`config.mk`:
```
export PLATFORM = ihp-sg13g2
export DESIGN_NAME = glitch_sequencer_flat
export DESIGN_NICKNAME = d
export VERILOG_FILES = /design/src/rtl/glitch_sequencer_if.sv /design/src/rtl/glitch_sequencer.sv /design/src/flat_wrapper.sv
export SDC_FILE = /design/constraint.sdc
export NUM_CORES = 1
export LEC_CHECK = 0
export BUFFER_PORTS_ARGS = -buffer_cell sg13g2_buf_1
export CORE_ASPECT_RATIO = 1.4
export CORE_MARGIN = 20
export CORE_UTILIZATION = 67
export DETAILED_ROUTE_END_ITERATION = 7
export PLACE_DENSITY = 0.88
export SLEW_MARGIN = 30
export SYNTH_ARGS = -nofsm -noshare
export SYNTH_HDL_FRONTEND = slang
export SYNTH_SLANG_ARGS = --single-unit
```
`constraint.sdc`:
```
create_clock -name timerclk -period 17.1 [get_ports timerclk]
set_input_delay 4.275 -clock timerclk [delete_from_list [all_inputs] [get_ports timerclk]]
set_output_delay 4.275 -clock timerclk [all_outputs]
set_load 0.01 [all_outputs]
```
`src/rtl/glitch_sequencer_if.sv`:
```
// rtl/glitch_sequencer_if.sv - shared serial register bus bundle for the glitch sequencer
interface glitch_sequencer_if;
    logic [7:0]  reg_cmd;
    logic [15:0] reg_bytecount;
    logic [7:0]  reg_data_in;
    logic [7:0]  reg_data_out;
    logic        reg_read;
    logic        reg_write;

    modport master (
        output reg_cmd, reg_bytecount, reg_data_in, reg_read, reg_write,
        input  reg_data_out
    );

    modport slave (
        input  reg_cmd, reg_bytecount, reg_data_in, reg_read, reg_write,
        output reg_data_out
    );
endinterface

```
`src/rtl/glitch_sequencer.sv`:
```
// rtl/glitch_sequencer.sv - armed trigger scheduler playing back up to four (delay, width) pulse slots
module glitch_sequencer #(
    parameter int NUM_SLOTS = 4,
    parameter int CMD_BASE  = 40
) (
    input  logic               timerclk,
    input  logic               reset,
    input  logic               trigger_in,
    glitch_sequencer_if.slave  bus,
    output logic               glitch_out,
    output logic               busy,
    output logic               done
);

    typedef enum logic [1:0] {
        ST_IDLE  = 2'd0,
        ST_ARMED = 2'd1,
        ST_DELAY = 2'd2,
        ST_PULSE = 2'd3
    } state_t;

    localparam logic [7:0] CMD_CTRL  = 8'(CMD_BASE + 0);
    localparam logic [7:0] CMD_SEL   = 8'(CMD_BASE + 1);
    localparam logic [7:0] CMD_DLY   = 8'(CMD_BASE + 2);
    localparam logic [7:0] CMD_WID   = 8'(CMD_BASE + 3);
    localparam logic [7:0] CMD_CNT   = 8'(CMD_BASE + 4);
    localparam logic [7:0] CMD_STS   = 8'(CMD_BASE + 5);
    localparam logic [2:0] MAX_COUNT = 3'(NUM_SLOTS);

    // Slot storage is always four deep so the 2-bit selectors index it cleanly;
    // entries at or above NUM_SLOTS are never written and read back as 0.
    logic [31:0] delay_r [4];
    logic [15:0] width_r [4];
    logic [2:0]  count_r;
    logic [1:0]  slot_sel;
    logic        auto_rearm;
    logic        err;
    logic        done_sticky;
    logic [7:0]  pulse_cnt;
    logic        trig_prev;

    state_t      state, state_nx;
    logic [31:0] counter, counter_nx;
    logic [1:0]  cur_slot, slot_nx;
    logic        glitch_nx;
    logic        done_nx;
    logic        pulse_fire;

    logic [15:0] bc;
    logic        wr_ctrl, arm_req, abort_req, clear_req;
    logic        cfg_write, cfg_drop, sel_ok;
    logic        trig_edge;
    logic [2:0]  active_cnt;
    logic        last_slot;
    logic [1:0]  next_slot;
    logic [15:0] cur_width;
    logic [31:0] pulse_load;
    logic [31:0] sel_delay;
    logic [15:0] sel_width;
    logic [7:0]  rd_data;

    assign bc        = bus.reg_bytecount;
    assign wr_ctrl   = bus.reg_write && (bus.reg_cmd == CMD_CTRL) && (bc == 16'd0);
    assign arm_req   = wr_ctrl && bus.reg_data_in[0];
    assign abort_req = wr_ctrl && bus.reg_data_in[1];
    assign clear_req = wr_ctrl && bus.reg_data_in[3];
    assign cfg_write = bus.reg_write && ((bus.reg_cmd == CMD_SEL) || (bus.reg_cmd == CMD_DLY) ||
                                         (bus.reg_cmd == CMD_WID) || (bus.reg_cmd == CMD_CNT));
    assign cfg_drop  = cfg_write && busy;
    assign sel_ok    = ({1'b0, slot_sel} < MAX_COUNT);

    // Edge detector runs in every state so a level held across re-arm never retriggers.
    assign trig_edge = trigger_in && !trig_prev;

    assign active_cnt = (count_r == 3'd0)      ? 3'd1 :
                        (count_r > MAX_COUNT)  ? MAX_COUNT : count_r;
    assign last_slot  = (({1'b0, cur_slot} + 3'd1) >= active_cnt);
    assign next_slot  = cur_slot + 2'd1;
    assign cur_width  = width_r[cur_slot];
    assign pulse_load = (cur_width == 16'd0) ? 32'd0 : {16'd0, cur_width - 16'd1};

    assign busy      = (state == ST_DELAY) || (state == ST_PULSE);
    assign sel_delay = delay_r[slot_sel];
    assign sel_width = width_r[slot_sel];

    // Sequencer state, counter and registered outputs.
    always_ff @(posedge timerclk or posedge reset) begin
        if (reset) begin
            state      <= ST_IDLE;
            counter    <= 32'd0;
            cur_slot   <= 2'd0;
            glitch_out <= 1'b0;
            done       <= 1'b0;
        end else begin
            state      <= state_nx;
            counter    <= counter_nx;
            cur_slot   <= slot_nx;
            glitch_out <= glitch_nx;
            done       <= done_nx;
        end
    end

    // Next-state logic: abort overrides everything, the delay counter only decrements when nonzero.
    always_comb begin
        state_nx   = state;
        counter_nx = counter;
        slot_nx    = cur_slot;
        glitch_nx  = glitch_out;
        done_nx    = 1'b0;
        pulse_fire = 1'b0;
        if (abort_req) begin
            state_nx  = ST_IDLE;
            glitch_nx = 1'b0;
        end else begin
            case (state)
                ST_IDLE: begin
                    if (arm_req) state_nx = ST_ARMED;
                end
                ST_ARMED: begin
                    if (trig_edge) begin
                        state_nx   = ST_DELAY;
                        counter_nx = delay_r[0];
                        slot_nx    = 2'd0;
                    end
                end
                ST_DELAY: begin
                    if (counter == 32'd0) begin
                        state_nx   = ST_PULSE;
                        glitch_nx  = 1'b1;
                        counter_nx = pulse_load;
                    end else begin
                        counter_nx = counter - 32'd1;
                    end
                end
                ST_PULSE: begin
                    if (counter == 32'd0) begin
                        glitch_nx  = 1'b0;
                        pulse_fire = 1'b1;
                        if (last_slot) begin
                            done_nx  = 1'b1;
                            state_nx = auto_rearm ? ST_ARMED : ST_IDLE;
                        end else begin
                            slot_nx    = next_slot;
                            state_nx   = ST_DELAY;
                            counter_nx = delay_r[next_slot];
                        end
                    end else begin
                        counter_nx = counter - 32'd1;
                    end
                end
                default: state_nx = ST_IDLE;
            endcase
        end
    end

    // Configuration registers, sticky status and the trigger history bit.
    always_ff @(posedge timerclk or posedge reset) begin
        if (reset) begin
            for (int i = 0; i < 4; i++) begin
                delay_r[i] <= 32'd0;
                width_r[i] <= 16'd0;
            end
            count_r     <= 3'd1;
            slot_sel    <= 2'd0;
            auto_rearm  <= 1'b0;
            err         <= 1'b0;
            done_sticky <= 1'b0;
            pulse_cnt   <= 8'd0;
            trig_prev   <= 1'b0;
        end else begin
            trig_prev <= trigger_in;
            if (wr_ctrl) auto_rearm <= bus.reg_data_in[2];
            if (cfg_write && !busy) begin
                case (bus.reg_cmd)
                    CMD_SEL: if (bc == 16'd0) slot_sel <= bus.reg_data_in[1:0];
                    CMD_DLY: if (bc < 16'd4 && sel_ok)
                        delay_r[slot_sel][{bc[1:0], 3'b000} +: 8] <= bus.reg_data_in;
                    CMD_WID: if (bc < 16'd2 && sel_ok)
                        width_r[slot_sel][{bc[0], 3'b000} +: 8] <= bus.reg_data_in;
                    CMD_CNT: if (bc == 16'd0) count_r <= bus.reg_data_in[2:0];
                    default: ;
                endcase
            end
            err         <= (err && !clear_req) || cfg_drop;
            done_sticky <= (done_sticky && !clear_req) || done_nx;
            pulse_cnt   <= (clear_req ? 8'd0 : pulse_cnt) + {7'd0, pulse_fire};
        end
    end

    // Combinational read mux; unknown commands and out-of-range bytes read as 0.
    always_comb begin
        rd_data = 8'h00;
        if (bus.reg_read) begin
            case (bus.reg_cmd)
                CMD_SEL: if (bc == 16'd0) rd_data = {6'd0, slot_sel};
                CMD_DLY: if (bc < 16'd4) rd_data = sel_delay[{bc[1:0], 3'b000} +: 8];
                CMD_WID: if (bc < 16'd2) rd_data = sel_width[{bc[0], 3'b000} +: 8];
                CMD_CNT: if (bc == 16'd0) rd_data = {5'd0, count_r};
                CMD_STS: begin
                    if (bc == 16'd0)      rd_data = {cur_slot, err, done_sticky, 2'b00, state};
                    else if (bc == 16'd1) rd_data = pulse_cnt;
                end
                default: ;
            endcase
        end
    end

    assign bus.reg_data_out = rd_data;

endmodule
```
`src/flat_wrapper.sv`:
```
// flat-port wrapper written by rule: the top's interface ports become plain ports
module glitch_sequencer_flat 
#(
    parameter int NUM_SLOTS = 4,
    parameter int CMD_BASE  = 40
)
  (timerclk, reset, trigger_in, glitch_out, busy, done, bus_reg_cmd, bus_reg_bytecount, bus_reg_data_in, bus_reg_read, bus_reg_write, bus_reg_data_out);
  glitch_sequencer_if bus_i ();
  input  logic timerclk;
  input  logic reset;
  input  logic trigger_in;
  output logic glitch_out;
  output logic busy;
  output logic done;
  input wire logic [$bits(bus_i.reg_cmd)-1:0] bus_reg_cmd;
  input wire logic [$bits(bus_i.reg_bytecount)-1:0] bus_reg_bytecount;
  input wire logic [$bits(bus_i.reg_data_in)-1:0] bus_reg_data_in;
  input wire logic [$bits(bus_i.reg_read)-1:0] bus_reg_read;
  input wire logic [$bits(bus_i.reg_write)-1:0] bus_reg_write;
  output wire logic [$bits(bus_i.reg_data_out)-1:0] bus_reg_data_out;
  assign bus_i.reg_cmd = bus_reg_cmd;
  assign bus_i.reg_bytecount = bus_reg_bytecount;
  assign bus_i.reg_data_in = bus_reg_data_in;
  assign bus_i.reg_read = bus_reg_read;
  assign bus_i.reg_write = bus_reg_write;
  assign bus_reg_data_out = bus_i.reg_data_out;
  glitch_sequencer #(.NUM_SLOTS(NUM_SLOTS), .CMD_BASE(CMD_BASE)) u_core (.timerclk(timerclk), .reset(reset), .trigger_in(trigger_in), .bus(bus_i), .glitch_out(glitch_out), .busy(busy), .done(done));
endmodule
```
==> out/qor.csv, run 1 <==
metric,value,unit
grt_overflow,0,
grt_pass1_vias,10500,
synth.distinct_cells,34,
io_buffers,47,
max_slew_margin,61.1,%
vias,10900,
wl_metal4,7.16,mm
syn_inst,1190,
grt.total_usage,13.4,%
r2r_slack,14.06,ns
wl_metal2,28.2,mm
antenna_found_initial,0,
path_clk_slew,0.02,ns
synth_area,25700,µm²
insertion_delay,0.30,ns
detail-route-antenna-nets,0,
layout.nets,1332,
rows,60,
final-setup-viol-count,0,
power_per_cell_area,53.2,nW/µm²
core_area,37400,µm²
cts_tree,built,
clk_path_buf_depth,3,
min_path_type,reg2reg,
vias_per_cell,8.45,
p_leak,0.808,µW
initial_core_util,68.6,%
cts_hold_buf,0,
drt-total-wl,55.7,mm
startpoint_type,input pin,
cp_max_fo,8,
taps,0,
crit_start,bus_reg_cmd[6],
arrival,5.85,ns
ys_ff_latch,247,
reg2reg_depth,8,
antennaDiodeCount,0,
min_period_over_period,59.2,%
root_buffer,buf_8,
finalWeightedCongestion,0.527,
drive_gt1_share,3.86,%
cts.repair.resized,0,
fillers,1406,
fmax,98.7,MHz
cts_made_buffers,40,
timing.rr.end,u_core.counter[5]$_DFFE_PP0P_,
postLayoutCellArea,27700,µm²
min_period,10.13,ns
drv_fanout,0,
drt_iter0_drc,1037,
metal3_length,20.2,mm
r2r-start,u_core.cur_slot[0]$_DFFE_PP0P_,
die_y,272,µm
h-tree-depth,3,
min_path_cells,2,
avgSynthCellArea,21.6,µm²
drcViolationCount,0,
yosysSeqAreaShare,47.1,%
finalHoldViolations,0,
grt_max_degree,9,
dpl_cell_area,26100,µm²
path_class,in2out,
drv_cap,0,
timing.final.max_slew_violations,0,
wl_per_cell,43.0,µm
die_area,55800,µm²
first_pass_iters,5,
hpwl,41.9,mm
area_delta_synth_final,7.89,%
tightestPinTransition,0.974,ns
cp-end-kind,output port,
peakVddDrop,0.566,mV
required,12.82,ns
ys_warn_count,1,
status,completed,
clock_sinks,247,
cts_setup_buffers,0,
critPathCapture,bus_reg_data_out[0],
syn_nets,1227,
fin_skew,0.0126,ns
ios,48,
timing.setup.tns,0,ns
die_w,206,µm
grt_setup_unrepaired,false,
grt_pass1_wl,83.8,mm
Yosys cell counts (all sizes together):
cell	instances	area, µm²
mux4	104	3960
nand2b	10	90.7
a21oi	42	381
or3	6	76.2
xor2	9	131
o21ai	67	608
inv	29	171
and2	19	172
nand2	67	490
and3	7	88.9
nor4	21	283
a22oi	19	206
or4	3	43.5
nor2b	16	145
nand3b	2	25.4
xnor2	11	160
or2	6	54.4
mux2	210	3810
nand3	28	254
nor3	28	269
nor2	57	414
dfrbpq	247	12100
buf	122	985
a221oi	23	334
a21o	15	191
and4	3	43.5
nand4	19	207
state kept, by name, summed over array words and instances (netlist names):
name	count
u_core.width_r	64
u_core.cur_slot	2
u_core.delay_r	128
u_core.trig_prev	1
u_core.done_sticky	1
u_core.pulse_cnt	8
u_core.counter	32
u_core.done	1
u_core.state	2
u_core.err	1
u_core.glitch_out	1
u_core.count_r	3
u_core.auto_rearm	1
u_core.slot_sel	2
layer usage:
layer   up-vias  GRT usage [%]  part of all wire [%]
Metal5        -         0.0503                  0.29
Metal4       23           3.04                    13
Metal3      774           16.5                    36
Metal2     5203           36.8                    51
Metal1     4947              -                     -
placed cells by master, fill, tap and decap left out, types with 10 or more instances in the layout:
cell type,Yosys,routed
a21o_1,15,15
a21oi_1,42,42
a221oi_1,23,23
a22oi_1,19,19
and2_1,19,19
buf_1,100,185
buf_16,0,32
dfrbpq_1,247,247
inv_1,28,29
mux2_1,210,210
mux4_1,104,104
nand2_1,66,66
nand2b_1,10,10
nand3_1,28,28
nand4_1,19,19
nor2_1,57,57
nor2b_1,16,16
nor3_1,26,26
nor4_1,16,16
o21ai_1,67,67
xnor2_1,11,11
through the flow:
| stage | std cells | util (%) | hold slack (ns) | total power (µW) | worst slack, ns |
|---|---|---|---|---|---|
| floorplan | 1190 | - | 0.263 | 971 | 7.38 |
| global placement | 1253 | 69.6 | 0.275 | 994 | 7.11 |
| detailed placement | 1253 | 69.6 | 0.291 | 999 | 7.02 |
| CTS | 1295 | 74.0 | 0.300 | 1470 | 7.03 |
| global route | 1295 | 74.0 | 0.323 | 1510 | 6.88 |
| finish | 1295 | 74.0 | 0.298 | 1480 | 6.97 |
power by group:
group / switching [µW] / internal (µW)
logic: 86.5 / 74.5
clock network: 166 / 310
registers: 20.7 / 818
final cells by class:
class,instances,area [µm²],area share [%]
multi-input combinational,792,12400,44.9
sequential,247,12100,43.6
clock buffer,41,1660,6.00
timing repair buffer,185,1340,4.84
inverter,29,171,0.615
clock inverter,1,5.44,0.0196
kinds of logic (layout without fill, tap and decap cells):
group                     after synthesis  count (layout)  share of synthesized area, %
AOI/OAI and AO/OA                     166             166                          6.69
and+or+nand+nor                       292             292                          10.3
xor gates and xnor gates               20              20                          1.13
DFF                                   247             247                          47.1
muxes                                 314             314                          30.3
buffers and inverters                 151             256                          4.50
how the worst min path moves through the flow:
stage                                              start                              to  slack, ns
after global routing                u_core.err$_DFF_PP0_            u_core.err$_DFF_PP0_       0.32
after CTS                 u_core.counter[27]$_DFFE_PP0P_  u_core.counter[27]$_DFFE_PP0P_       0.30
after detailed placement  u_core.counter[27]$_DFFE_PP0P_  u_core.counter[27]$_DFFE_PP0P_       0.29
final                     u_core.counter[27]$_DFFE_PP0P_  u_core.counter[27]$_DFFE_PP0P_       0.30
after floorplan           u_core.counter[27]$_DFFE_PP0P_  u_core.counter[27]$_DFFE_PP0P_       0.26
after global placement    u_core.counter[27]$_DFFE_PP0P_  u_core.counter[27]$_DFFE_PP0P_       0.28
worst max-delay path, stage by stage:
cell and delay (ns):
buf_1 0.05, nor2_1 0.08, nand4_1 0.32, nor4_1 0.58, a22oi_1 0.22, o21ai_1 0.07
a221oi_1 0.06, nor2_1 0.08, buf_1 0.12
(Power assumes the default switching activity.)
==> run 2, diff against run 1 <==
- CORE_UTILIZATION: 67 -> 62
- PLACE_DENSITY: 0.88 -> 0.82
- clock period: 17.1 -> 9.5 ns (I/O delays scaled with it)
==> out/qor.csv, run 2 (synthesized netlist as in run 1, its figures left out) <==
metric,value,unit,change
drive_gt1_share,3.88,%,+0.015 points
cts_made_buffers,40,,unchanged
fin_skew,0.00479,ns,-0.00783 ns
fillers,1720,,+22%
root_buffer,buf_8,,
finalHoldViolations,0,,unchanged
antennaDiodeCount,0,,unchanged
finalWeightedCongestion,0.539,,+2.3%
peakVddDrop,1.15,mV,+100%
min_path_type,reg2reg,,
taps,0,,unchanged
timing.setup.tns,0,ns,unchanged
path_class,in2out,,
required,7.13,ns,-5.69 ns
io_buffers,47,,unchanged
final-seq-area,12100,µm²,unchanged
wl_per_cell,42.7,µm,-0.86%
drt-total-wl,55.0,mm,-1.2%
power,2650,µW,+80%
drv_cap,0,,unchanged
cts.repair.resized,0,,unchanged
layout.nets,1327,,-0.38%
final-setup-viol-count,0,,unchanged
largest_reg_flops,128,,unchanged
tightestPinTransition,1.08,ns,+0.109 ns
ios,48,,unchanged
first_pass_iters,5,,unchanged
path_clk_slew,0.02,ns,about the same
h-tree-depth,3,,unchanged
top_regs,"u_core.delay_r (128), u_core.width_r (64), u_core.counter (32)",,
vias,10800,,-1.0%
die_y,281,µm,+3.4%
timing.final.max_slew_violations,0,,unchanged
power_per_cell_area,95.8,nW/µm²,+80%
grt_max_degree,9,,unchanged
grt_overflow,0,,unchanged
initial_core_util,62.8,%,-5.8 points
min_period_over_period,67.4,%,
arrival,4.02,ns,-1.83 ns
drt_iter0_drc,1078,,+4.0%
cts_hold_buf,0,,unchanged
p_leak,1.02,µW,+26%
clock_sinks,247,,unchanged
fin_ws,3.10,ns,-3.87 ns
startpoint_type,input pin,,
max_slew_margin,56.8,%,-4.3 points
hold_slack,0.283,ns,-0.0149 ns
multi_input_area,12400,µm²,unchanged
fmax,156,MHz,
hpwl,42.6,mm,+1.5%
detailedPlace.worstSlack,3.15,ns,-3.87 ns
antenna_found_initial,0,,unchanged
die_area,59600,µm²,+6.7%
cp-end-kind,output port,,
grt_pass1_wl,81.5,mm,-2.7%
clk_path_buf_depth,3,,unchanged
die_w,212,µm,+3.2%
grt.total_usage,12.0,%,-1.4 points
grt_setup_unrepaired,false,,
cp_max_fo,8,,unchanged
insertion_delay,0.29,ns,about the same
min_period,6.40,ns,
regMostFlops,u_core.delay_r,,
core_area,40900,µm²,+9.3%
layout_common_cells,"247 x dfrbpq_1, 210 x mux2_1, 180 x buf_1",,
cts_tree,built,,
detail-route-antenna-nets,0,,unchanged
rows,63,,+5.0%
vias_per_cell,8.40,,-0.65%
drcViolationCount,0,,unchanged
mostFrequentLayoutCell,dfrbpq_1,,
status,completed,,
cts_setup_buffers,0,,unchanged
area_delta_synth_final,7.75,%,
grt_pass1_vias,10300,,-2.0%
drv_fanout,0,,unchanged
==> run 2: cell types whose count changed in the layout (fill, tap and decap cells not counted) <==
cell	delta
buf_1	-5
==> run 2: metrics by stage <==
step	util [%]	cell area (µm²)	cells
2_1_floorplan	-	25700	1190
3_3_place_gp	63.6	26000	1248
3_5_place_dp	63.6	26000	1248
4_1_cts	67.7	27700	1290
5_1_grt	67.7	27700	1290
6_report	67.7	27700	1290
==> run 2: routing by layer <==
layer	vias up	routed length, µm	global-route usage (%)
Metal1	4951	-	-
Metal2	5231	28900	32.7
Metal3	641	20200	15.4
Metal4	11	5890	2.02
Metal5	-	43	0
==> run 2: area by class of cell <==
class / instances / area share (%)
clock buffer: 41 / 6.01
clock inverter: 1 / 0.0197
inverter: 29 / 0.616
multi-input combinational: 792 / 44.9
sequential: 247 / 43.7
timing repair buffer: 180 / 4.72
==> run 2: worst paths after layout <==
check                      depth (start not counted)                              to                      startpoint  slack (ns)
min reg2reg                                        2  u_core.counter[27]$_DFFE_PP0P_  u_core.counter[27]$_DFFE_PP0P_        0.28
max reg2reg                                       10   u_core.counter[9]$_DFFE_PP0P_  u_core.cur_slot[0]$_DFFE_PP0P_        6.35
min in group asynchronous                          2  u_core.width_r[30]$_DFFE_PP0P_                           reset        2.34
max                                                9             bus_reg_data_out[0]                  bus_reg_cmd[6]        3.10
min                                                2  u_core.counter[27]$_DFFE_PP0P_  u_core.counter[27]$_DFFE_PP0P_        0.28
max in group asynchronous                          8   u_core.count_r[2]$_DFFE_PP0P_                           reset        5.71
==> run 2: worst max-delay path, cell delays in order <==
cell and delay (ns):
buf_1 0.05, nor2_1 0.08, nand4_1 0.34, nor4_1 0.61, a22oi_1 0.21, o21ai_1 0.08
a221oi_1 0.06, nor2_1 0.09, buf_1 0.12
==> run 2: power by group <==
group	total [µW]	internal, µW	switching, µW
Clock	859	558	300
Sequential	1510	1470	36.7
Combinational	286	134	152
==> run 3, diff against run 2 <==
- clock period: 9.5 -> 6.4 ns (I/O delays scaled with it)
==> out/qor.csv, run 3 (synthesized netlist as in run 1, its figures left out) <==
metric,value,unit,change
finalWeightedCongestion,0.538,,-0.13%
fillers,1735,,+0.87%
grt_pass1_wl,84.0,mm,+3.1%
vias,10900,,+0.28%
drt_iter0_drc,1112,,+3.2%
p_leak,1.01,µW,-0.59%
grt_overflow,0,,unchanged
clk_path_buf_depth,3,,unchanged
layout.nets,1330,,+0.23%
insertion_delay,0.30,ns,about the same
cts_hold_buf,0,,unchanged
drcViolationCount,0,,unchanged
grt_max_degree,9,,unchanged
timing.final.max_slew_violations,0,,unchanged
cts_made_buffers,40,,unchanged
timing.setup.tns,0,ns,unchanged
cts_setup_buffers,0,,unchanged
path_class,in2out,,
area_delta_synth_final,7.83,%,about the same
largest_reg_flops,128,,unchanged
antenna_found_initial,0,,unchanged
drv_fanout,0,,unchanged
h-tree-depth,3,,unchanged
hold_start,u_core.counter[27]$_DFFE_PP0P_,,
status,completed,,
min_path_cells,2,,unchanged
critPathSlowestCell,nor4_1,,
die_area,59600,µm²,unchanged
fin_skew,0.00691,ns,+0.00212 ns
cts_tree,built,,
tightestPinTransition,1.08,ns,+0.00153 ns
hpwl,43.2,mm,+1.6%
ios,48,,unchanged
required,4.80,ns,-2.33 ns
drv_cap,0,,unchanged
path_clk_slew,0.02,ns,about the same
arrival,3.18,ns,-0.84 ns
r2r-start,u_core.slot_sel[0]$_DFFE_PP0P_,,
vias_per_cell,8.40,,about the same
grt_setup_unrepaired,false,,
placedCellCount,1251,,+0.24%
die_y,281,µm,unchanged
clock_sinks,247,,unchanged
grt_pass1_vias,10600,,+3.0%
regMostFlops,u_core.delay_r,,
die_w,212,µm,unchanged
cts.repair.resized,0,,unchanged
first_pass_iters,4,,-1
final-setup-viol-count,0,,unchanged
drt-total-wl,56.1,mm,+2.0%
grt.total_usage,12.4,%,+0.40 points
power_per_cell_area,142,nW/µm²,+49%
cp_max_fo,8,,unchanged
taps,0,,unchanged
antennaDiodeCount,0,,unchanged
initial_core_util,62.8,%,unchanged
min_period,4.78,ns,
instances_no_fill,1293,,+0.23%
fmax,209,MHz,
r2r_slack,3.06,ns,-3.29 ns
io_buffers,47,,unchanged
timing.rr.end,u_core.delay_r[64]$_DFFE_PP0P_,,
finalHoldViolations,0,,unchanged
max_slew_margin,56.7,%,-0.061 points
core_area,40900,µm²,unchanged
cp-end-kind,output port,,
detail-route-antenna-nets,0,,unchanged
wl_per_cell,43.4,µm,+1.8%
top_regs,"u_core.delay_r (128), u_core.width_r (64), u_core.counter (32)",,
peakVddDrop,1.75,mV,+51%
min_to,u_core.counter[27]$_DFFE_PP0P_,,
startpoint_type,input pin,,
min_path_type,reg2reg,,
power,3950,µW,+49%
mostFrequentLayoutCell,dfrbpq_1,,
drive_gt1_share,3.87,%,-0.0090 points
slowest_delay,0.59,ns,-0.02 ns
crit_chain,buf_1 -> nor2_1 -> nand4_1 -> nor4_1 -> a22oi_1 -> o21ai_1 -> a221oi_1 -> nor2_1 -> buf_1,,
min_period_over_period,74.7,%,
reg2reg_depth,8,,-2
rows,63,,unchanged
layout_common_cells,"247 x dfrbpq_1, 210 x mux2_1, 183 x buf_1",,
root_buffer,buf_8,,
==> run 3: changes by cell type in the layout (fill, tap and decap cells not counted), sizes merged <==
cell / before / now
buf: 221 / 224
==> run 3: how the worst max path moves through the flow <==
stage	start	endpoint	slack, ns	depth (start not counted)
finish	bus_reg_cmd[6]	bus_reg_data_out[0]	1.62	9
global route	bus_reg_cmd[6]	bus_reg_data_out[0]	1.44	9
CTS	bus_reg_cmd[6]	bus_reg_data_out[0]	1.66	9
detailed placement	bus_reg_cmd[6]	bus_reg_data_out[0]	1.65	9
global placement	bus_reg_cmd[6]	bus_reg_data_out[0]	1.74	9
floorplan	reset	u_core.auto_rearm$_DFFE_PP0P_	0.42	1
==> run 3: cell type report <==
cell class	count	area (µm²)	area share, %
Clock buffer	41	1660	6.00
Clock inverter	1	5.44	0.0196
Inverter	29	171	0.616
Multi-Input combinational cell	792	12400	44.9
Sequential cell	247	12100	43.7
Timing Repair Buffer	183	1330	4.79
==> run 3: critical path: cells and delay by family <==
family                 cells  cell delay, ns
and+or+nand+nor            4            1.09
AOI/OAI and AO/OA          3            0.33
buffers and inverters      2            0.16
==> run 3: routing by layer <==
| metal | routed length, µm | part of all wire [%] | up-vias | GRT usage (%) |
|---|---|---|---|---|
| Metal1 | - | - | 4935 | - |
| Metal3 | 20700 | 37 | 649 | 15.8 |
| Metal4 | 6280 | 11 | 12 | 2.22 |
| Metal2 | 29100 | 52 | 5268 | 33.7 |
| Metal5 | 91 | 0.16 | - | 0 |
==> run 3: power by group <==
| group | switching [µW] | internal (µW) |
|---|---|---|
| Clock | 452 | 829 |
| Combinational | 229 | 199 |
| Sequential | 52.9 | 2180 |
==> run 3: through the flow <==
| step | instance area, µm² | utilization (%) | hold WS, ns | setup WS (ns) |
|---|---|---|---|---|
| floorplan | 25700 | - | 0.263 | 0.417 |
| global placement | 26000 | 63.6 | 0.275 | 1.74 |
| detailed placement | 26000 | 63.6 | 0.287 | 1.65 |
| CTS | 27700 | 67.7 | 0.294 | 1.66 |
| global route | 27700 | 67.7 | 0.322 | 1.44 |
| finish | 27700 | 67.7 | 0.295 | 1.62 |
